File: src/rtl/mem_port_arbiter_pkg.sv
// Shared types and constants for the core memory-port arbiter slice.
package riscv_mem_pkg;

    localparam int DEF_XLEN = 32;
    localparam int STRB_W   = DEF_XLEN / 8;

    typedef enum logic [1:0] {
        IDLE,
        ISSUE,
        WAIT,
        RESP
    } arb_state_t;

    typedef enum logic {
        REQ_IF,
        REQ_LS
    } req_id_t;

    // Width of the latency down-counter; a 1-cycle memory still needs one bit.
    function automatic int lat_cnt_width(input int latency);
        return (latency > 1) ? $clog2(latency) : 1;
    endfunction

endpackage

File: src/rtl/mem_port_arbiter_if.sv
// Bundles the fetch port, the load/store port and the RAM port of the arbiter.
// The slave modport is the arbiter's view; master is the surrounding core/RAM.
interface mem_port_arbiter_if #(
    parameter int XLEN = riscv_mem_pkg::DEF_XLEN
);
    import riscv_mem_pkg::*;

    // Instruction-fetch requester (read-only).
    logic              if_req_valid;
    logic              if_req_ready;
    logic [XLEN-1:0]   if_addr;
    logic              if_resp_valid;
    logic [XLEN-1:0]   if_rdata;

    // Load/store requester.
    logic              ls_req_valid;
    logic              ls_req_ready;
    logic              ls_we;
    logic [XLEN-1:0]   ls_addr;
    logic [XLEN-1:0]   ls_wdata;
    logic [XLEN/8-1:0] ls_wstrb;
    logic              ls_resp_valid;
    logic [XLEN-1:0]   ls_rdata;

    // Single synchronous memory port.
    logic              mem_en;
    logic              mem_we;
    logic [XLEN-1:0]   mem_addr;
    logic [XLEN-1:0]   mem_wdata;
    logic [XLEN/8-1:0] mem_wstrb;
    logic [XLEN-1:0]   mem_rdata;

    modport slave (
        input  if_req_valid, if_addr,
        output if_req_ready, if_resp_valid, if_rdata,
        input  ls_req_valid, ls_we, ls_addr, ls_wdata, ls_wstrb,
        output ls_req_ready, ls_resp_valid, ls_rdata,
        output mem_en, mem_we, mem_addr, mem_wdata, mem_wstrb,
        input  mem_rdata
    );

    modport master (
        output if_req_valid, if_addr,
        input  if_req_ready, if_resp_valid, if_rdata,
        output ls_req_valid, ls_we, ls_addr, ls_wdata, ls_wstrb,
        input  ls_req_ready, ls_resp_valid, ls_rdata,
        input  mem_en, mem_we, mem_addr, mem_wdata, mem_wstrb,
        output mem_rdata
    );

endinterface

File: src/rtl/mem_port_arbiter_select.sv
// Picks which requester gets the memory port and tracks how long fetch has
// been starved by back-to-back load/store grants.
module mem_arb_select
    import riscv_mem_pkg::*;
#(
    parameter int STARVE_LIMIT = 4
) (
    input  logic    clk,
    input  logic    rst_n,
    input  logic    if_valid,
    input  logic    ls_valid,
    input  logic    accept,
    output req_id_t grant_id
);

    localparam int CNT_W = $clog2(STARVE_LIMIT + 1);

    logic [CNT_W-1:0] starve_cnt_q, starve_cnt_d;
    logic             at_limit;

    assign at_limit = (starve_cnt_q == CNT_W'(STARVE_LIMIT));

    // Load/store wins contention unless fetch has waited through STARVE_LIMIT grants.
    always_comb begin
        grant_id = REQ_IF;
        if (ls_valid && !(if_valid && at_limit)) begin
            grant_id = REQ_LS;
        end
    end

    // Count LS grants that bypassed a waiting fetch; any fetch grant resets the count.
    always_comb begin
        starve_cnt_d = starve_cnt_q;
        if (accept) begin
            if (grant_id == REQ_IF) begin
                starve_cnt_d = '0;
            end else if (if_valid && !at_limit) begin
                starve_cnt_d = starve_cnt_q + 1'b1;
            end
        end
    end

    // Starvation counter register.
    always_ff @(posedge clk or negedge rst_n) begin
        if (!rst_n) begin
            starve_cnt_q <= '0;
        end else begin
            starve_cnt_q <= starve_cnt_d;
        end
    end

endmodule

File: src/rtl/mem_port_arbiter.sv
// Shares the single synchronous RAM port between instruction fetch and the
// load/store unit, one transaction at a time, returning each response to the
// requester that issued it after the fixed memory latency.
module mem_port_arbiter
    import riscv_mem_pkg::*;
#(
    parameter int MEM_LATENCY  = 1,
    parameter int STARVE_LIMIT = 4,
    parameter int XLEN         = 32
) (
    input logic               clk,
    input logic               rst_n,
    mem_port_arbiter_if.slave bus
);

    localparam int SW    = XLEN / 8;
    localparam int LAT_W = lat_cnt_width(MEM_LATENCY);

    arb_state_t       state_q, state_d;
    req_id_t          owner_q, owner_d;
    req_id_t          grant_id;
    logic             we_q, we_d;
    logic [XLEN-1:0]  addr_q, addr_d;
    logic [XLEN-1:0]  wdata_q, wdata_d;
    logic [SW-1:0]    wstrb_q, wstrb_d;
    logic [LAT_W-1:0] lat_cnt_q, lat_cnt_d;
    logic [XLEN-1:0]  if_rdata_q, if_rdata_d;
    logic [XLEN-1:0]  ls_rdata_q, ls_rdata_d;
    logic [XLEN-1:0]  capture_data;

    logic             in_idle;
    logic             if_ready;
    logic             ls_ready;
    logic             accept;
    logic             issuing;

    // Ready is only offered from IDLE, and never while reset is holding outputs low.
    assign in_idle  = (state_q == IDLE) && rst_n;
    assign if_ready = in_idle && bus.if_req_valid && (grant_id == REQ_IF);
    assign ls_ready = in_idle && bus.ls_req_valid && (grant_id == REQ_LS);
    assign accept   = if_ready || ls_ready;
    assign issuing  = (state_q == ISSUE);

    // Stores acknowledge with zero data rather than whatever the RAM drives.
    assign capture_data = we_q ? '0 : bus.mem_rdata;

    mem_arb_select #(
        .STARVE_LIMIT(STARVE_LIMIT)
    ) u_select (
        .clk      (clk),
        .rst_n    (rst_n),
        .if_valid (bus.if_req_valid),
        .ls_valid (bus.ls_req_valid),
        .accept   (accept),
        .grant_id (grant_id)
    );

    // Transaction FSM: latch on accept, issue for one cycle, count latency, respond.
    always_comb begin
        state_d    = state_q;
        owner_d    = owner_q;
        we_d       = we_q;
        addr_d     = addr_q;
        wdata_d    = wdata_q;
        wstrb_d    = wstrb_q;
        lat_cnt_d  = lat_cnt_q;
        if_rdata_d = if_rdata_q;
        ls_rdata_d = ls_rdata_q;

        case (state_q)
            IDLE: begin
                if (accept) begin
                    state_d = ISSUE;
                    owner_d = grant_id;
                    if (grant_id == REQ_LS) begin
                        we_d    = bus.ls_we;
                        addr_d  = bus.ls_addr;
                        wdata_d = bus.ls_wdata;
                        wstrb_d = bus.ls_wstrb;
                    end else begin
                        we_d    = 1'b0;
                        addr_d  = bus.if_addr;
                        wdata_d = '0;
                        wstrb_d = '0;
                    end
                end
            end
            ISSUE: begin
                state_d   = WAIT;
                lat_cnt_d = LAT_W'(MEM_LATENCY - 1);
            end
            WAIT: begin
                if (lat_cnt_q == '0) begin
                    state_d = RESP;
                    if (owner_q == REQ_IF) begin
                        if_rdata_d = capture_data;
                    end else begin
                        ls_rdata_d = capture_data;
                    end
                end else begin
                    lat_cnt_d = lat_cnt_q - 1'b1;
                end
            end
            RESP: begin
                state_d = IDLE;
            end
            default: begin
                state_d = IDLE;
            end
        endcase
    end

    // State, latched request and returned-data registers; reset drops any in-flight access.
    always_ff @(posedge clk or negedge rst_n) begin
        if (!rst_n) begin
            state_q    <= IDLE;
            owner_q    <= REQ_IF;
            we_q       <= 1'b0;
            addr_q     <= '0;
            wdata_q    <= '0;
            wstrb_q    <= '0;
            lat_cnt_q  <= '0;
            if_rdata_q <= '0;
            ls_rdata_q <= '0;
        end else begin
            state_q    <= state_d;
            owner_q    <= owner_d;
            we_q       <= we_d;
            addr_q     <= addr_d;
            wdata_q    <= wdata_d;
            wstrb_q    <= wstrb_d;
            lat_cnt_q  <= lat_cnt_d;
            if_rdata_q <= if_rdata_d;
            ls_rdata_q <= ls_rdata_d;
        end
    end

    assign bus.if_req_ready  = if_ready;
    assign bus.ls_req_ready  = ls_ready;

    assign bus.mem_en        = issuing;
    assign bus.mem_we        = issuing && we_q;
    assign bus.mem_addr      = issuing ? addr_q  : '0;
    assign bus.mem_wdata     = issuing ? wdata_q : '0;
    assign bus.mem_wstrb     = issuing ? wstrb_q : '0;

    assign bus.if_resp_valid = (state_q == RESP) && (owner_q == REQ_IF);
    assign bus.ls_resp_valid = (state_q == RESP) && (owner_q == REQ_LS);
    assign bus.if_rdata      = if_rdata_q;
    assign bus.ls_rdata      = ls_rdata_q;

endmodule

File: src/flat_wrapper.sv
// flat-port wrapper written by rule: the top's interface ports become plain ports
module mem_port_arbiter_flat import riscv_mem_pkg::*;
#(
    parameter int MEM_LATENCY  = 1,
    parameter int STARVE_LIMIT = 4,
    parameter int XLEN         = 32
)
  (clk, rst_n, bus_if_req_valid, bus_if_addr, bus_if_req_ready, bus_if_resp_valid, bus_if_rdata, bus_ls_req_valid, bus_ls_we, bus_ls_addr, bus_ls_wdata, bus_ls_wstrb, bus_ls_req_ready, bus_ls_resp_valid, bus_ls_rdata, bus_mem_en, bus_mem_we, bus_mem_addr, bus_mem_wdata, bus_mem_wstrb, bus_mem_rdata);
  mem_port_arbiter_if #(.XLEN(XLEN)) bus_i ();
  input logic clk;
  input logic rst_n;
  input wire logic [$bits(bus_i.if_req_valid)-1:0] bus_if_req_valid;
  input wire logic [$bits(bus_i.if_addr)-1:0] bus_if_addr;
  output wire logic [$bits(bus_i.if_req_ready)-1:0] bus_if_req_ready;
  output wire logic [$bits(bus_i.if_resp_valid)-1:0] bus_if_resp_valid;
  output wire logic [$bits(bus_i.if_rdata)-1:0] bus_if_rdata;
  input wire logic [$bits(bus_i.ls_req_valid)-1:0] bus_ls_req_valid;
  input wire logic [$bits(bus_i.ls_we)-1:0] bus_ls_we;
  input wire logic [$bits(bus_i.ls_addr)-1:0] bus_ls_addr;
  input wire logic [$bits(bus_i.ls_wdata)-1:0] bus_ls_wdata;
  input wire logic [$bits(bus_i.ls_wstrb)-1:0] bus_ls_wstrb;
  output wire logic [$bits(bus_i.ls_req_ready)-1:0] bus_ls_req_ready;
  output wire logic [$bits(bus_i.ls_resp_valid)-1:0] bus_ls_resp_valid;
  output wire logic [$bits(bus_i.ls_rdata)-1:0] bus_ls_rdata;
  output wire logic [$bits(bus_i.mem_en)-1:0] bus_mem_en;
  output wire logic [$bits(bus_i.mem_we)-1:0] bus_mem_we;
  output wire logic [$bits(bus_i.mem_addr)-1:0] bus_mem_addr;
  output wire logic [$bits(bus_i.mem_wdata)-1:0] bus_mem_wdata;
  output wire logic [$bits(bus_i.mem_wstrb)-1:0] bus_mem_wstrb;
  input wire logic [$bits(bus_i.mem_rdata)-1:0] bus_mem_rdata;
  assign bus_i.if_req_valid = bus_if_req_valid;
  assign bus_i.if_addr = bus_if_addr;
  assign bus_if_req_ready = bus_i.if_req_ready;
  assign bus_if_resp_valid = bus_i.if_resp_valid;
  assign bus_if_rdata = bus_i.if_rdata;
  assign bus_i.ls_req_valid = bus_ls_req_valid;
  assign bus_i.ls_we = bus_ls_we;
  assign bus_i.ls_addr = bus_ls_addr;
  assign bus_i.ls_wdata = bus_ls_wdata;
  assign bus_i.ls_wstrb = bus_ls_wstrb;
  assign bus_ls_req_ready = bus_i.ls_req_ready;
  assign bus_ls_resp_valid = bus_i.ls_resp_valid;
  assign bus_ls_rdata = bus_i.ls_rdata;
  assign bus_mem_en = bus_i.mem_en;
  assign bus_mem_we = bus_i.mem_we;
  assign bus_mem_addr = bus_i.mem_addr;
  assign bus_mem_wdata = bus_i.mem_wdata;
  assign bus_mem_wstrb = bus_i.mem_wstrb;
  assign bus_i.mem_rdata = bus_mem_rdata;
  mem_port_arbiter #(.MEM_LATENCY(MEM_LATENCY), .STARVE_LIMIT(STARVE_LIMIT), .XLEN(XLEN)) u_core (.clk(clk), .rst_n(rst_n), .bus(bus_i));
endmodule
File: config.mk
export PLATFORM = ihp-sg13g2
export DESIGN_NAME = mem_port_arbiter_flat
export DESIGN_NICKNAME = d
export VERILOG_FILES = /design/src/rtl/mem_port_arbiter_pkg.sv /design/src/rtl/mem_port_arbiter_if.sv /design/src/rtl/mem_port_arbiter_select.sv /design/src/rtl/mem_port_arbiter.sv /design/src/flat_wrapper.sv
export SDC_FILE = /design/constraint.sdc
export NUM_CORES = 1
export LEC_CHECK = 0
export ABC_AREA = 0
export BUFFER_PORTS_ARGS = -buffer_cell sg13g2_buf_2
export CORE_UTILIZATION = 54
export CTS_CLUSTER_SIZE = 4
export DETAILED_ROUTE_END_ITERATION = 10
export PLACE_DENSITY = 0.88
export SYNTH_ARGS = -nofsm -noshare
export SYNTH_HDL_FRONTEND = slang
export SYNTH_SLANG_ARGS = --single-unit
File: constraint.sdc
create_clock -name clk -period 2.96 [get_ports clk]
set_input_delay 0.592 -clock clk [delete_from_list [all_inputs] [get_ports clk]]
set_output_delay 0.592 -clock clk [all_outputs]
set_load 0.02 [all_outputs]
File: ihp-sg13g2_excerpts/config.mk
# Some lines of ihp-sg13g2/config.mk
# The design's config.mk overrides what is set with ?=.
export DONT_USE_CELLS += \
sg13g2_lgcp_1 \
sg13g2_sighold \
sg13g2_slgcp_1 \
sg13g2_dfrbp_2
export IO_PLACER_V ?= Metal2
export IO_PLACER_H ?= Metal3
export CORE_MARGIN ?= 17.5
export PLACE_DENSITY ?= 0.65
export MIN_ROUTING_LAYER    ?= Metal2
export MAX_ROUTING_LAYER    ?= Metal5
File: ihp-sg13g2_excerpts/tech.lef
# Some lines of ihp-sg13g2/lef/sg13g2_tech.lef
LAYER Metal1
  TYPE ROUTING ;
  DIRECTION HORIZONTAL ;
  PITCH 0.42 ;
  WIDTH 0.16 ;
END Metal1
LAYER Metal2
  TYPE ROUTING ;
  DIRECTION VERTICAL ;
  PITCH 0.48 ;
  WIDTH 0.20 ;
END Metal2
LAYER Metal3
  TYPE ROUTING ;
  DIRECTION HORIZONTAL ;
  PITCH 0.42 ;
  WIDTH 0.20 ;
END Metal3
LAYER Metal4
  TYPE ROUTING ;
  DIRECTION VERTICAL ;
  PITCH 0.48 ;
  WIDTH 0.20 ;
END Metal4
LAYER Metal5
  TYPE ROUTING ;
  DIRECTION HORIZONTAL ;
  PITCH 0.42 ;
  WIDTH 0.20 ;
END Metal5
# Some lines of ihp-sg13g2/lef/sg13g2_stdcell.lef
SITE CoreSite
  CLASS CORE ;
  SIZE 0.48 BY 3.78 ;
END CoreSite
File: ihp-sg13g2_excerpts/setRC.tcl
# Some lines of ihp-sg13g2/setRC.tcl
# kohm/um and pF/um, for estimates until the routed wires are extracted.
set_layer_rc -layer Metal2 -resistance 2.53519E-03 -capacitance 1.69121E-04
set_layer_rc -layer Metal3 -resistance 1.54329E-03 -capacitance 1.82832E-04
set_layer_rc -layer Metal4 -resistance 6.31424E-04 -capacitance 1.66454E-04
set_layer_rc -layer Metal5 -resistance 6.84051E-04 -capacitance 8.57431E-05
set_wire_rc -signal -resistance 2.07259E-03 -capacitance 1.73072E-04
set_wire_rc -clock -resistance 2.48603E-03 -capacitance 1.44812E-04
File: ihp-sg13g2_excerpts/cells.lib
/* Parts of the Liberty data used for synthesis and timing (excerpt, values as in the source). It
   holds, for a selection of cell families, the type with the most total area after synthesis (run
   1). Some cells of the worst setup path after layout (run 1) are included. Some of that path's
   arcs have their delay table, in full. Further tables are examples, with their first few index
   points only. Everything else is left out. */
/* ihp-sg13g2/lib/sg13g2_stdcell_typ_1p20V_25C.lib */
library (sg13g2_stdcell_typ_1p20V_25C) {
  delay_model : table_lookup;
  capacitive_load_unit (1,pf);
  leakage_power_unit : "1pW";
  time_unit : "1ns";
  voltage_unit : "1V";
  nom_temperature : 25;
  nom_voltage : 1.2;
  operating_conditions (sg13g2_stdcell_typ_1p20V_25C) {
    process : 1;
    temperature : 25;
    voltage : 1.2;
  }
  power_lut_template (POWER_7x7ds1) {
    variable_1 : input_transition_time;
    variable_2 : total_output_net_capacitance;
  }
  lu_table_template (TIMING_DELAY_7x7ds1) {
    variable_1 : input_net_transition;
    variable_2 : total_output_net_capacitance;
  }
  power_lut_template (passive_POWER_7x1ds1) {
    variable_1 : input_transition_time;
  }
  cell (sg13g2_and2_1) {
    area : 9.072;
    cell_leakage_power : 137.61;
    pin (X) {
      direction : "output";
      function : "(A*B)";
      max_capacitance : 0.3;
    }
    pin (A) {
      direction : "input";
      capacitance : 0.00254256;
    }
    pin (B) {
      direction : "input";
      capacitance : 0.00253612;
    }
  }
  cell (sg13g2_buf_1) {
    area : 7.2576;
    pin (X) {
      direction : "output";
      function : "A";
      max_capacitance : 0.3;
      timing () {
        related_pin : "A";
        timing_sense : positive_unate;
        timing_type : combinational;
        cell_rise (TIMING_DELAY_7x7ds1) {
          index_1 ("0.0186, 0.0966, 0.174, 0.3294, 0.6408, 1.263, 2.5074");
          index_2 ("0.001, 0.0234, 0.039, 0.0648, 0.108, 0.18, 0.3");
          values ( \
            "0.0497009, 0.115315, 0.158891, 0.230819, 0.350969, 0.551218, 0.884669", \
            "0.0829743, 0.149228, 0.192875, 0.26469, 0.385024, 0.585176, 0.91895", \
            "0.103788, 0.170779, 0.214343, 0.286279, 0.406452, 0.606907, 0.940268", \
            "0.132908, 0.202704, 0.246186, 0.317797, 0.437829, 0.63809, 0.971759", \
            "0.172056, 0.249008, 0.292117, 0.363637, 0.483223, 0.683356, 1.01661", \
            "0.224761, 0.315172, 0.358203, 0.429152, 0.5489, 0.747993, 1.08054", \
            "0.295565, 0.406667, 0.45348, 0.525325, 0.64542, 0.845755, 1.1786" \
          );
        }
      }
    }
    pin (A) {
      direction : "input";
      capacitance : 0.00226339;
    }
  }
  cell (sg13g2_dfrbpq_1) {
    area : 48.9888;
    cell_leakage_power : 510.516;
    pin (Q) {
      direction : "output";
      function : "IQ";
      max_capacitance : 0.3;
    }
    pin (CLK) {
      direction : "input";
      capacitance : 0.00276968;
      internal_power () {
        rise_power (passive_POWER_7x1ds1) {
          index_1 ("0.0186, 0.0966");
          values ( \
            "0.0110468, 0.0106605" \
          );
        }
      }
    }
    pin (D) {
      direction : "input";
      capacitance : 0.00141962;
    }
    pin (RESET_B) {
      direction : "input";
      capacitance : 0.00508666;
    }
    ff (IQ,IQN) {
      clear : "RESET_B'";
      clocked_on : "CLK";
      next_state : "D";
    }
  }
  cell (sg13g2_inv_1) {
    area : 5.4432;
    pin (Y) {
      direction : "output";
      function : "!(A)";
      max_capacitance : 0.3;
      timing () {
        related_pin : "A";
        timing_sense : negative_unate;
        timing_type : combinational;
        cell_fall (TIMING_DELAY_7x7ds1) {
          index_1 ("0.0186, 0.0966, 0.174, 0.3294, 0.6408, 1.263, 2.5074");
          index_2 ("0.001, 0.0234, 0.039, 0.0648, 0.108, 0.18, 0.3");
          values ( \
            "0.0198838, 0.0721482, 0.106608, 0.163526, 0.258838, 0.417664, 0.68239", \
            "0.0396842, 0.11785, 0.155482, 0.21366, 0.309006, 0.467732, 0.732414", \
            "0.0504068, 0.151895, 0.196172, 0.259858, 0.357974, 0.517016, 0.781368", \
            "0.0639681, 0.20284, 0.259958, 0.33725, 0.447722, 0.613551, 0.87889", \
            "0.0825663, 0.278092, 0.355484, 0.457674, 0.59548, 0.788178, 1.07181", \
            "0.10692, 0.382434, 0.493138, 0.633677, 0.820791, 1.06594, 1.40599", \
            "0.138582, 0.518518, 0.678865, 0.883179, 1.1421, 1.4823, 1.92415" \
          );
        }
      }
    }
    pin (A) {
      direction : "input";
      capacitance : 0.00286745;
    }
  }
  cell (sg13g2_nor3_1) {
    area : 9.072;
    cell_leakage_power : 95.0841;
    pin (Y) {
      direction : "output";
      function : "!(A+B+C)";
      max_capacitance : 0.3;
      internal_power () {
        related_pin : "C";
        rise_power (POWER_7x7ds1) {
          index_1 ("0.0186, 0.0966");
          index_2 ("0.001, 0.0234, 0.039");
          values ( \
            "0.00333837, 0.00370559, 0.00369836", \
            "0.00318666, 0.00346449, 0.00348144" \
          );
        }
      }
    }
    pin (A) {
      direction : "input";
      capacitance : 0.00301098;
    }
    pin (B) {
      direction : "input";
      capacitance : 0.00302226;
    }
    pin (C) {
      direction : "input";
      capacitance : 0.00289876;
    }
  }
}
Word-level counts from Yosys, hierarchy flattened

Cells that the tools add are included.
Widths: inputs -> output; s select.

Output and inout port bits: 138
Register bits after elaboration: 140
Bits of input ports: 137

Equality and inequality tests: 7
Muxes and demuxes: 16
Bitwise gates (word level): 3
Add/sub/neg operators: 2
Reductions and logical operators: 21

Operators with widths:

| kind                | number |
|---|---|
| $mux 32             | 5 |
| $logic_and 1x1->1   | 11 |
| $mux 4              | 2 |
| $pmux 2 s4          | 1 |
| $mux 3              | 2 |
| $reduce_and 2->1    | 3 |
| $reduce_and 3->1    | 2 |
| $eq 2x2->1 const B  | 2 |
| $mux 2              | 2 |
| $ne 2x2->1 const B  | 2 |
| $add 3x1->3 const B | 1 |
| $eq 3x3->1 const B  | 1 |
| $mux 1              | 3 |
| $not 1->1           | 3 |
| $eq 2x1->1 const B  | 1 |
| $logic_not 1->1     | 2 |
| $logic_not 2->1     | 1 |
| $ne 2x1->1 const B  | 1 |
| $pmux 1 s2          | 1 |
| $reduce_bool 2->1   | 1 |
| $logic_or 1x1->1    | 1 |
| $sub 1x1->1 const B | 1 |

Longest topological paths before layout

Gate-level depths: netlist (run 1).

Depth after elaboration: 10
Mapped depth: 8

By module

Synthesis (run 1) repeated with hierarchy kept, for this count alone.

Cells, all modules: 551
Area total of the unflattened synthesis: 12143.7 um^2

Modules (own cells, without submodules):

| module           | area an instance (um^2) | sequential area each (um^2) | cells each | instances |
|---|---|---|---|---|
| mem_port_arbiter | 11806.3                 | 6662.5                      | 527        | 1 |
| mem_arb_select   | 337.4                   | 147.0                       | 24         | 1 |

Worst setup path after synthesis (run 1)

OpenSTA, ideal clock, no wires.

Kind: input-to-output
From: input bus_if_req_valid
To: output bus_if_req_ready
Buffers on the path: 2
Required time: 2368 ps
Path slack: 1184 ps
Arrival: 1184 ps
Cell stages on the path: 5
Path through: and2_1 > a21o_1 > buf_4 > buf_2 > nor2b_1

Longest elaborated chain between the ends: 6
Elaborated cells on any way between the ends: 7
Those cells by class: 1 x mux; 1 x bitwise; 5 x reduce/logical

Ends and longest elaborated chain:

| element             | line                          | source |
|---|---|---|
| start, declared     | flat_wrapper.sv:12            | `input wire logic [$bits(bus_i.if_req_valid)-1:0] bus_if_req_valid;` |
| $logic_and 1x1->1   | mem_port_arbiter_select.sv:26 | `if (ls_valid && !(if_valid && at_limit)) begin` |
| $logic_not 1->1     | mem_port_arbiter_select.sv:26 |  |
| $logic_and 1x1->1   | mem_port_arbiter_select.sv:26 |  |
| $mux 1              | mem_port_arbiter_select.sv:26 |  |
| $not 1->1           | mem_port_arbiter.sv:39        | `assign if_ready = in_idle && bus.if_req_valid && (grant_id == REQ_IF);` |
| $logic_and 1x1->1 * | mem_port_arbiter.sv:39        |  |
| end, declared       | flat_wrapper.sv:14            | `output wire logic [$bits(bus_i.if_req_ready)-1:0] bus_if_req_ready;` |

Every way passes the cells marked *; elsewhere a longest branch is shown, timed or not.

Worst setup path after layout (run 1)

From: register u_core.state_q[0]
To: output bus_mem_wdata[28]

Longest elaborated chain between the ends: 2

Ends and longest elaborated chain:

| element                | line                    | source |
|---|---|---|
| start, declared        | mem_port_arbiter.sv:19  | `arb_state_t state_q, state_d;` |
| start signal, assigned | mem_port_arbiter.sv:126 | `state_q <= state_d;` |
| $eq 2x1->1             | mem_port_arbiter.sv:42  | `assign issuing = (state_q == ISSUE);` |
| $mux 32                | mem_port_arbiter.sv:144 | `assign bus.mem_wdata = issuing ? wdata_q : '0;` |
| end, declared          | flat_wrapper.sv:28      | `output wire logic [$bits(bus_i.mem_wdata)-1:0] bus_mem_wdata;` |

No other way between the ends.

The excerpt's cells in the synthesized netlist (run 1)

Instances and area:

| cell type                     | number | area (um^2) |
|---|---|---|
| dfrbpq_1                      | 139    | 6809.4 |
| nor3_1                        | 99     | 898.1 |
| and2_1                        | 70     | 635.0 |
| buf_1                         | 23     | 166.9 |
| inv_1                         | 4      | 21.8 |
| types not in the excerpt (17) | 328    | 3066.3 |
| all cells                     | 663    | 11597.6 |

Cell delays on the worst setup path of the routed design (run 1)

With extracted wires. A load is pins plus wire; the timer also models wire resistance, so a delay can differ from the table's value at that load.

Kind: reg-to-output
Clock arrival at the launching flip-flop: 0.3617 ns

Arc by arc:

| cell type | arc      | transitions  | input wire delay (ns) | input transition (ns) | fanout | load (pF) | arc delay (ns) | arrival at the output (ns) |
|---|---|---|---|---|---|---|---|---|
| dfrbpq_1  | CLK -> Q | rise -> rise | 0.0000                | 0.0266                | 6      | 0.0259    | 0.2323         | 0.5940 |
| inv_1     | A -> Y   | rise -> fall | 0.0002                | 0.1110                | 3      | 0.0113    | 0.0795         | 0.6737 |
| nor2_1    | A -> Y   | fall -> rise | 0.0000                | 0.0575                | 7      | 0.0352    | 0.2561         | 0.9298 |
| buf_1     | A -> X   | rise -> rise | 0.0003                | 0.2998                | 7      | 0.0355    | 0.2298         | 1.1599 |
| buf_1     | A -> X   | rise -> rise | 0.0010                | 0.1513                | 6      | 0.0238    | 0.1654         | 1.3264 |
| buf_1     | A -> X   | rise -> rise | 0.0003                | 0.1038                | 8      | 0.0271    | 0.1613         | 1.4880 |
| and2_1    | B -> X   | rise -> rise | 0.0003                | 0.1166                | 1      | 0.0045    | 0.1182         | 1.6065 |
| buf_2     | A -> X   | rise -> rise | 0.0000                | 0.0335                | 1      | 0.0245    | 0.0992         | 1.7057 |

Arrival: 1.7060 ns
Required time: 2.3680 ns
Path slack: 0.6620 ns

==> results of run 1 <==
==> Yosys cell counts, drive strengths merged <==
master	instances
and3	1
a21oi	1
buf	56
nor2b	40
nor2	38
a22oi	1
dfrbpq	139
inv	4
mux2	1
nand4	1
nand3	2
nor3	99
and2	70
nand2b	34
o21ai	68
nand2	67
or2	1
a21o	40
==> layout make-up <==
| class | instances | area (um2) | area share, % |
|---|---|---|---|
| Multi-Input combinational cell | 464 | 4188 | 26.61 |
| Sequential cell | 139 | 6809 | 43.27 |
| Clock buffer | 49 | 1504 | 9.557 |
| Inverter | 4 | 21.77 | 0.1383 |
| Clock inverter | 11 | 59.88 | 0.3804 |
| Timing Repair Buffer | 366 | 3155 | 20.05 |
==> registers in the layout (all words and copies together) (netlist names) <==
| name | count |
|---|---|
| u_core.bus.if_rdata | 32 |
| u_core.wstrb_q | 4 |
| u_core.we_q | 1 |
| u_core.addr_q | 32 |
| u_core.bus.ls_rdata | 32 |
| u_core.u_select.starve_cnt_q | 3 |
| u_core.owner_q | 1 |
| u_core.state_q | 2 |
| u_core.wdata_q | 32 |
==> cells by family (layout without fill, tap and decap cells) <==
| kind of cell | Yosys count | after routing | share of synthesized area, % |
|---|---|---|---|
| AO/OA/AOI/OAI | 110 | 110 | 9.871 |
| flip-flops | 139 | 139 | 58.71 |
| AND/OR/NAND/NOR | 353 | 353 | 26.08 |
| multiplexers | 1 | 1 | 0.1564 |
| buffers and inverters | 60 | 430 | 5.178 |
==> report_power, final <==
| group | internal [uW] | switching, uW | total [uW] |
|---|---|---|---|
| Combinational | 966 | 1410 | 2370 |
| Clock | 1610 | 692 | 2300 |
| Sequential | 3680 | 290 | 3970 |
| Total | 6260 | 2390 | 8650 |
==> per-layer routing <==
layer | global-route usage (%) | vias to the layer above
Metal4 | 0.06811 | 0
Metal2 | 27.09 | 2696
Metal5 | 0 | -
Metal1 | - | 3045
Metal3 | 19.40 | 106
==> cells in the final DEF, fill, tap and decap left out <==
| cell | count |
|---|---|
| buf_2 | 275 |
| dfrbpq_1 | 139 |
| nor3_1 | 99 |
| buf_1 | 91 |
| and2_1 | 70 |
| o21ai_1 | 68 |
| nand2_1 | 67 |
| a21o_1 | 40 |
| nor2b_1 | 40 |
| nor2_1 | 36 |
| nand2b_1 | 34 |
| buf_8 | 33 |
| buf_16 | 16 |
| inv_1 | 15 |
| nor2_2 | 2 |
| nand3_1 | 2 |
| and3_1 | 1 |
| a22oi_1 | 1 |
| or2_1 | 1 |
| a21oi_1 | 1 |
| nand4_1 | 1 |
| mux2_1 | 1 |
==> worst max-delay path: cells and delay by family (launching register included) <==
kind | cells | cell delay [ns]
buf+inv | 5 | 0.74
simple gates | 2 | 0.38
flops | 1 | 0.23
==> per-stage QoR <==
step / setup WS (ns) / cells / hold WS [ns] / instance area, um2
after floorplan: 1.184 / 663 / 0.2718 / 11600
after global placement: 1.066 / 973 / 0.2710 / 14170
after detailed placement: 1.004 / 973 / 0.2748 / 14170
after CTS: 0.6401 / 1033 / 0.2817 / 15740
after global routing: 0.4949 / 1033 / 0.2943 / 15740
final: 0.6620 / 1033 / 0.2799 / 15740
==> final timing paths <==
kind	startpoint	end	cells after the start
setup / recovery	u_core.state_q[0]	bus_mem_wdata[28]	7
hold / removal	u_core.bus.if_rdata[7]	u_core.bus.if_rdata[7]	2
setup reg to reg	u_core.state_q[1]	u_core.wdata_q[3]	7
hold reg to reg	u_core.bus.if_rdata[7]	u_core.bus.if_rdata[7]	2
max in group asynchronous	rst_n	u_core.bus.if_rdata[12]	6
min in group asynchronous	rst_n	u_core.state_q[1]	2
==> summary.txt, run 1 <==
Drt
  • Drt first-iter violations: 250
  • Top Layer Used: Metal4
  • Metal4 WL: 527 um
  • Metal2 Wirelength: 14.25 mm
  • Avg WL per Cell: about 28 um
  • Total Wirelength: about 29 mm
  • Metal3 Routed Length: 13.88 mm
  • Drt pass-1 iters: 4
  • Vias: 5,847
  • Vias/cell: 5.660
  • Final ANT Viol Nets: 0
  • Drc violations: 0

STA
  • Final Hold Viols: 0
  • Unrepaired setup endpoints after global routing: no
  • Worst slew margin: approximately 80%
  • Slew at the pin closest to its max-slew limit: between 0.4 and 0.5 ns
  • Total negative slack: 0 ns
  • Max Clock Freq: about 440 MHz
  • # setup viols final: 0
  • Tcrit/Tclk final: 77.63%
  • Max-fanout violation count: 1
  • Final Max Tran Viols: 0
  • Final Skew: between 0.008 and 0.009 ns
  • Minimum clock period: approximately 2.3 ns

Layout
  • Util after Layout: 75.09%
  • Share of layout cells above drive strength 1: 31.56%
  • Antenna diodes: 0
  • Layout Nets: approximately 1,200
  • Fillers: approximately 860
  • Layout area overhead: 35.70%

Synth
  • Mapped Avg Cell Area: 17.49 um2
  • Number of synthesis warnings: 1
  • Post-Syn Instances: ~660
  • Post-Synthesis Cell Area: 11,600 um2
  • Cell taking the most area after synthesis: dfrbpq_1
  • Post-Synthesis Net Count: 800
  • Register area share after synthesis: between 50 and 60%
  • Top cells by area, synth: dfrbpq_1 59%, nor3_1 7.7%, and2_1 5.5%
  • Post-synth cell types: 22
  • Synth top area share: ~59%
  • Yosys reg bits: approximately 140

Critical path
  • Critical Path AT: 1.71 ns
  • Critical-path top delay cell: nor2_1
  • Critical Path End Type: primary output
  • Reg2reg setup slack: roughly 1.4 ns
  • CP max stage delay: 0.26 ns
  • Crit start category: register
  • Crit Path Category: reg -> out
  • CP cell instances: inv_1, nor2_1, buf_1, buf_1, buf_1, and2_1, buf_2
  • Crit-path max FO: 8
  • Crit path top cell by count: buf_1
  • Crit path required time: between 2 and 2.5 ns

Job
  • Max Cap Viol: 0

Clock network
  • TritonCTS clock tree: built
  • Clock Path Buffers: 3
  • Setup Fix Bufs, Post-CTS: 0
  • Cts hold-fix bufs: 0
  • Post-CTS Resized: 0
  • CTS Sinks: 139
  • Total CTS buffers: 49
  • Reg clk slew, reported paths: about 0.03 ns
  • Worst skew pair latency: between 0.3 and 0.4 ns
  • H-tree levels: 5
  • Root buffer cell: buf_8

Die
  • IO Count: 275
  • Die X: 181.6 um
  • Rows: 38
  • Die Y-Extent: about 180 um
  • Core region area: roughly 21,000 um2
  • Die Area: ~33,000 um2
  • Initial Utilization: 55.33%
  • Well Taps: 0

Global route
  • Pin count of the biggest net entering global routing: 17
  • First-pass GRT wire length: between 40 and 50 mm
  • Vias in the first global route: approximately 6,100
  • GRT Total Usage: 11.44%
  • GRT overflow: 0
  • Antenna violations before repair: 0

Placement
  • # port buffers: between 200 and 300
  • DP Wirelength: approximately 22 mm
  • Final RePlAce weighted congestion: just over 0.6

Power and ir drop
  • Tot Pwr: 8647 uW
  • Worst VDD drop: roughly 8 mV
  • LEAKAGE: between 0.4 and 0.5 uW
  • Pwr Density: roughly 550 nW/um2

Run status
  • Status: finished, violations left
  • Failing checks: max-fanout violations

Min path
  • Worst Hold Class: reg -> reg
No activity file was read; power rests on OpenSTA's default activity.
==> run 2, diff against run 1 <==
Settings changed: ABC_AREA 0 to 1, CORE_UTILIZATION 54 to 46, PLACE_DENSITY 0.88 to 0.78.
Clock period 2.96 ns to 1.8 ns, I/O delays scaled along.
==> summary.txt, run 2 <==
Clock network
  • Cts hold-fix bufs: 0 (unchanged)
  • TritonCTS clock tree: built (unchanged)
  • Clock Path Buffers: 3 (unchanged)
  • Root buffer cell: buf_8 (unchanged)
  • Worst skew pair latency: 0.38 ns (was 0.37 ns)
  • CTS Sinks: 139 (unchanged)
  • H-tree levels: 5 (unchanged)
  • Reg clk slew, reported paths: 0.02 ns (was 0.03 ns)
  • Total CTS buffers: 49 (unchanged)

Global route
  • Antenna violations before repair: 0 (unchanged)
  • First-pass GRT wire length: 43.76 mm (was 43.20 mm)
  • Vias in the first global route: 6,214 (was 6,135)
  • GRT overflow: 0 (unchanged)
  • Pin count of the biggest net entering global routing: 17 (unchanged)
  • GRT Total Usage: 9.765% (was 11.44%)

Critical path
  • Critical Path End Type: primary output (unchanged)
  • Critical-path top delay cell: dfrbpq_1 (was nor2_1)
  • WP buf/inv: 5 (unchanged)
  • CP max stage delay: 0.20 ns (was 0.26 ns)
  • Crit path top cell by count: inv_2 (was buf_1)
  • Worst r2r src: u_core.state_q[1] (unchanged)
  • Cell family with most CP delay: buffers and inverters (unchanged)
  • FF-to-FF path depth: 7 (unchanged)
  • Reg2reg end: u_core.addr_q[8] (was u_core.wdata_q[3])
  • Critical Path AT: 1.29 ns (was 1.71 ns)
  • Crit start category: register (unchanged)
  • Reg2reg setup slack: 0.47 ns (was 1.40 ns)
  • CP cell instances: inv_2, nor2_1, inv_2, buf_4, buf_1, nor2b_1, buf_2 (was inv_1, nor2_1, buf_1, buf_1, buf_1, and2_1, buf_2)
  • Crit-path max FO: 8 (unchanged)
  • Crit path required time: 1.44 ns (was 2.37 ns)
  • Crit Path Category: reg -> out (unchanged)

Min path
  • Hold wc startpoint: bus_ls_wstrb[2] (was u_core.bus.if_rdata[7])
  • Worst Hold Class: in -> reg (was reg -> reg)
  • Hold EP: u_core.wstrb_q[2] (was u_core.bus.if_rdata[7])
  • Hold-critical path depth: 3 (was 2)

Drt
  • Drt pass-1 iters: 4 (unchanged)
  • Avg WL per Cell: 27.12 um (was 27.74 um)
  • Vias/cell: 5.353 (was 5.660)
  • Drt first-iter violations: 265 (was 250)
  • Drc violations: 0 (unchanged)
  • Total Wirelength: 29.42 mm (was 28.66 mm)
  • Final ANT Viol Nets: 0 (unchanged)
  • Vias: 5,808 (was 5,847)

Layout
  • Antenna diodes: 0 (unchanged)
  • Fillers: 1,281 (was 855)
  • Final Instance Area: 16,530 um2 (was 15,740 um2)
  • Footprint of the multi-input gates: 4826 um2 (was 4188 um2)
  • Layout Nets: 1,213 (was 1,161)
  • Util after Layout: 63.79% (was 75.09%)
  • Layout area overhead: 34.21% (was 35.70%)
  • Commonest non-fill, non-tap cell in the layout: buf_2 (unchanged)
  • Register area: 6809 um2 (unchanged)
  • Share of layout cells above drive strength 1: 33.92% (was 31.56%)
  • Commonest non-fill, non-tap cells in the layout: 281 x buf_2, 181 x nand2_1, 139 x dfrbpq_1 (was 275 x buf_2, 139 x dfrbpq_1, 99 x nor3_1)

STA
  • Total negative slack: 0 ns (unchanged)
  • Minimum clock period: about 1.7 ns
  • Tcrit/Tclk final: 91.94%
  • Max Clock Freq: 604.3 MHz
  • Unrepaired setup endpoints after global routing: no (unchanged)
  • Slew at the pin closest to its max-slew limit: 0.2484 ns (was 0.4644 ns)
  • Setup WS post-layout: 0.1452 ns (was 0.6620 ns)
  • Final Hold Viols: 0 (unchanged)
  • Max-fanout violation count: 1 (unchanged)
  • Final Max Tran Viols: 0 (unchanged)
  • Final Skew: 0.02329 ns (was 0.008196 ns)
  • # setup viols final: 0 (unchanged)
  • Worst slew margin: 90.09% (was 81.48%)

Power and ir drop
  • Pwr Density: 881.9 nW/um2 (was 549.4 nW/um2)
  • LEAKAGE: 0.7178 uW (was 0.4699 uW)
  • Worst VDD drop: 24.85 mV (was 8.058 mV)

Placement
  • # port buffers: 274 (unchanged)
  • Placed Area: 14,910 um2 (was 14,170 um2)
  • DP Worst Slack: 0.1523 ns (was 1.004 ns)
  • Final RePlAce weighted congestion: 0.5928 (was 0.6117)
  • DP Wirelength: 23.41 mm (was 22.18 mm)

Synth
  • Primary FF master, synth: dfrbpq_1 (unchanged)
  • Top-count cell post-synth: nand2_1 (was dfrbpq_1)
  • Post-Synthesis Cell Area: 12,310 um2 (was 11,600 um2)
  • Synth top area share: 55.30% (was 58.71%)
  • Top cells by area, synth: dfrbpq_1 55%, nand2_1 11%, mux2_1 9.4% (was dfrbpq_1 59%, nor3_1 7.7%, and2_1 5.5%)
  • Number of synthesis warnings: 1 (unchanged)
  • Cell taking the most area after synthesis: dfrbpq_1 (unchanged)
  • Synth cell count leaders: 181 x nand2_1, 139 x dfrbpq_1, 104 x nand3_1 (was 139 x dfrbpq_1, 99 x nor3_1, 70 x and2_1)
  • Post-synth cell types: 18 (was 22)
  • Register area share after synthesis: 55.30% (was 58.71%)
  • Mapped Avg Cell Area: 17.62 um2 (was 17.49 um2)
  • Post-Syn Instances: 699 (was 663)
  • Yosys reg bits: 139 (unchanged)
  • Post-Synthesis Net Count: 836 (was 800)

Die
  • Rows: 42 (was 38)
  • Initial Utilization: 47.53% (was 55.33%)
  • Die X: 198.6 um (was 181.6 um)
  • Core region area: 25,910 um2 (was 20,960 um2)
  • IO Count: 275 (unchanged)
  • Well Taps: 0 (unchanged)
  • Die Area: 39,450 um2 (was 32,960 um2)
  • Die Y-Extent: 198.6 um (was 181.6 um)

Run status
  • Status: finished, violations left (unchanged)
  • Failing checks: max-fanout violations (unchanged)

Job
  • Max Cap Viol: 0 (unchanged)
-- run 2: cell count changes in the layout (fill, tap and decap cells not counted), sizes merged, moves of 2 or more --
cell    delta
nand2    +143
nand3    +102
nor3      -96
and2      -70
o21ai     -65
mux2      +63
nor2b     +63
a21o      -40
nand2b    -34
nor2      -31
buf       +11
inv        +7
a21oi      +2
-- run 2: how the worst max path moves through the flow --
stage / cells past startpoint / from / endpoint / slack, ns
after detailed placement: 9 / rst_n / u_core.wdata_q[27] / 0.15
final: 7 / u_core.state_q[0] / bus_mem_addr[11] / 0.15
after CTS: 7 / u_core.state_q[0] / bus_mem_addr[23] / 0.04
after floorplan: 6 / rst_n / bus_if_req_ready / 0.51
after global placement: 5 / rst_n / u_core.bus.ls_rdata[4] / 0.21
after global routing: 7 / u_core.state_q[0] / bus_mem_wdata[6] / 0.02
-- run 2: cell type report --
class / count / area share, %
Clock buffer: 49 / 9.101
Clock inverter: 11 / 0.3623
Inverter: 11 / 0.4062
Multi-Input combinational cell: 498 / 29.20
Sequential cell: 139 / 41.20
Timing Repair Buffer: 377 / 19.73
-- run 2: repair_timing --
action                     CTS  global route
setup buffers                0             5
resized for setup            3             5
setup endpoints to repair   18            33
pin swaps                    0             1
-- run 2: where the power goes --
part / total [uW] / internal, uW / switching [uW]
registers: 6720 / 6210 / 508
logic: 4100 / 1950 / 2140
clock network: 3760 / 2650 / 1100
-- run 2: metrics by stage --
stage,power [uW],hold slack (ns),cells
after global routing,15210,0.09608,1085
after detailed placement,10820,0.2801,1020
after global placement,10720,0.2780,1020
after floorplan,9348,0.2676,699
final,14580,0.1491,1085
after CTS,14610,0.1372,1080
-- run 2: kinds of logic (layout without fill, tap and decap cells) --
group                     Yosys count  in the layout  share of synthesized area (%)
xor gates and xnor gates            1              1                         0.1179
buffers and inverters              62            448                          5.511
AOI/OAI and AO/OA                   6              6                         0.4420
muxes                              64             64                          9.430
DFF                               139            139                          55.30
and+or+nand+nor                   427            427                          29.20
-- run 2: worst min-delay path, cell delays in order --
cell	delay [ns]
buf_2	0.06
nand2_1	0.03
nand2_1	0.04
-- run 2: layer usage --
metal	vias to the layer above	track usage, %	routed length (um)
Metal1	3141	-	-
Metal5	-	0	0
Metal2	2592	23.19	15270
Metal4	0	0	447
Metal3	75	16.50	13700
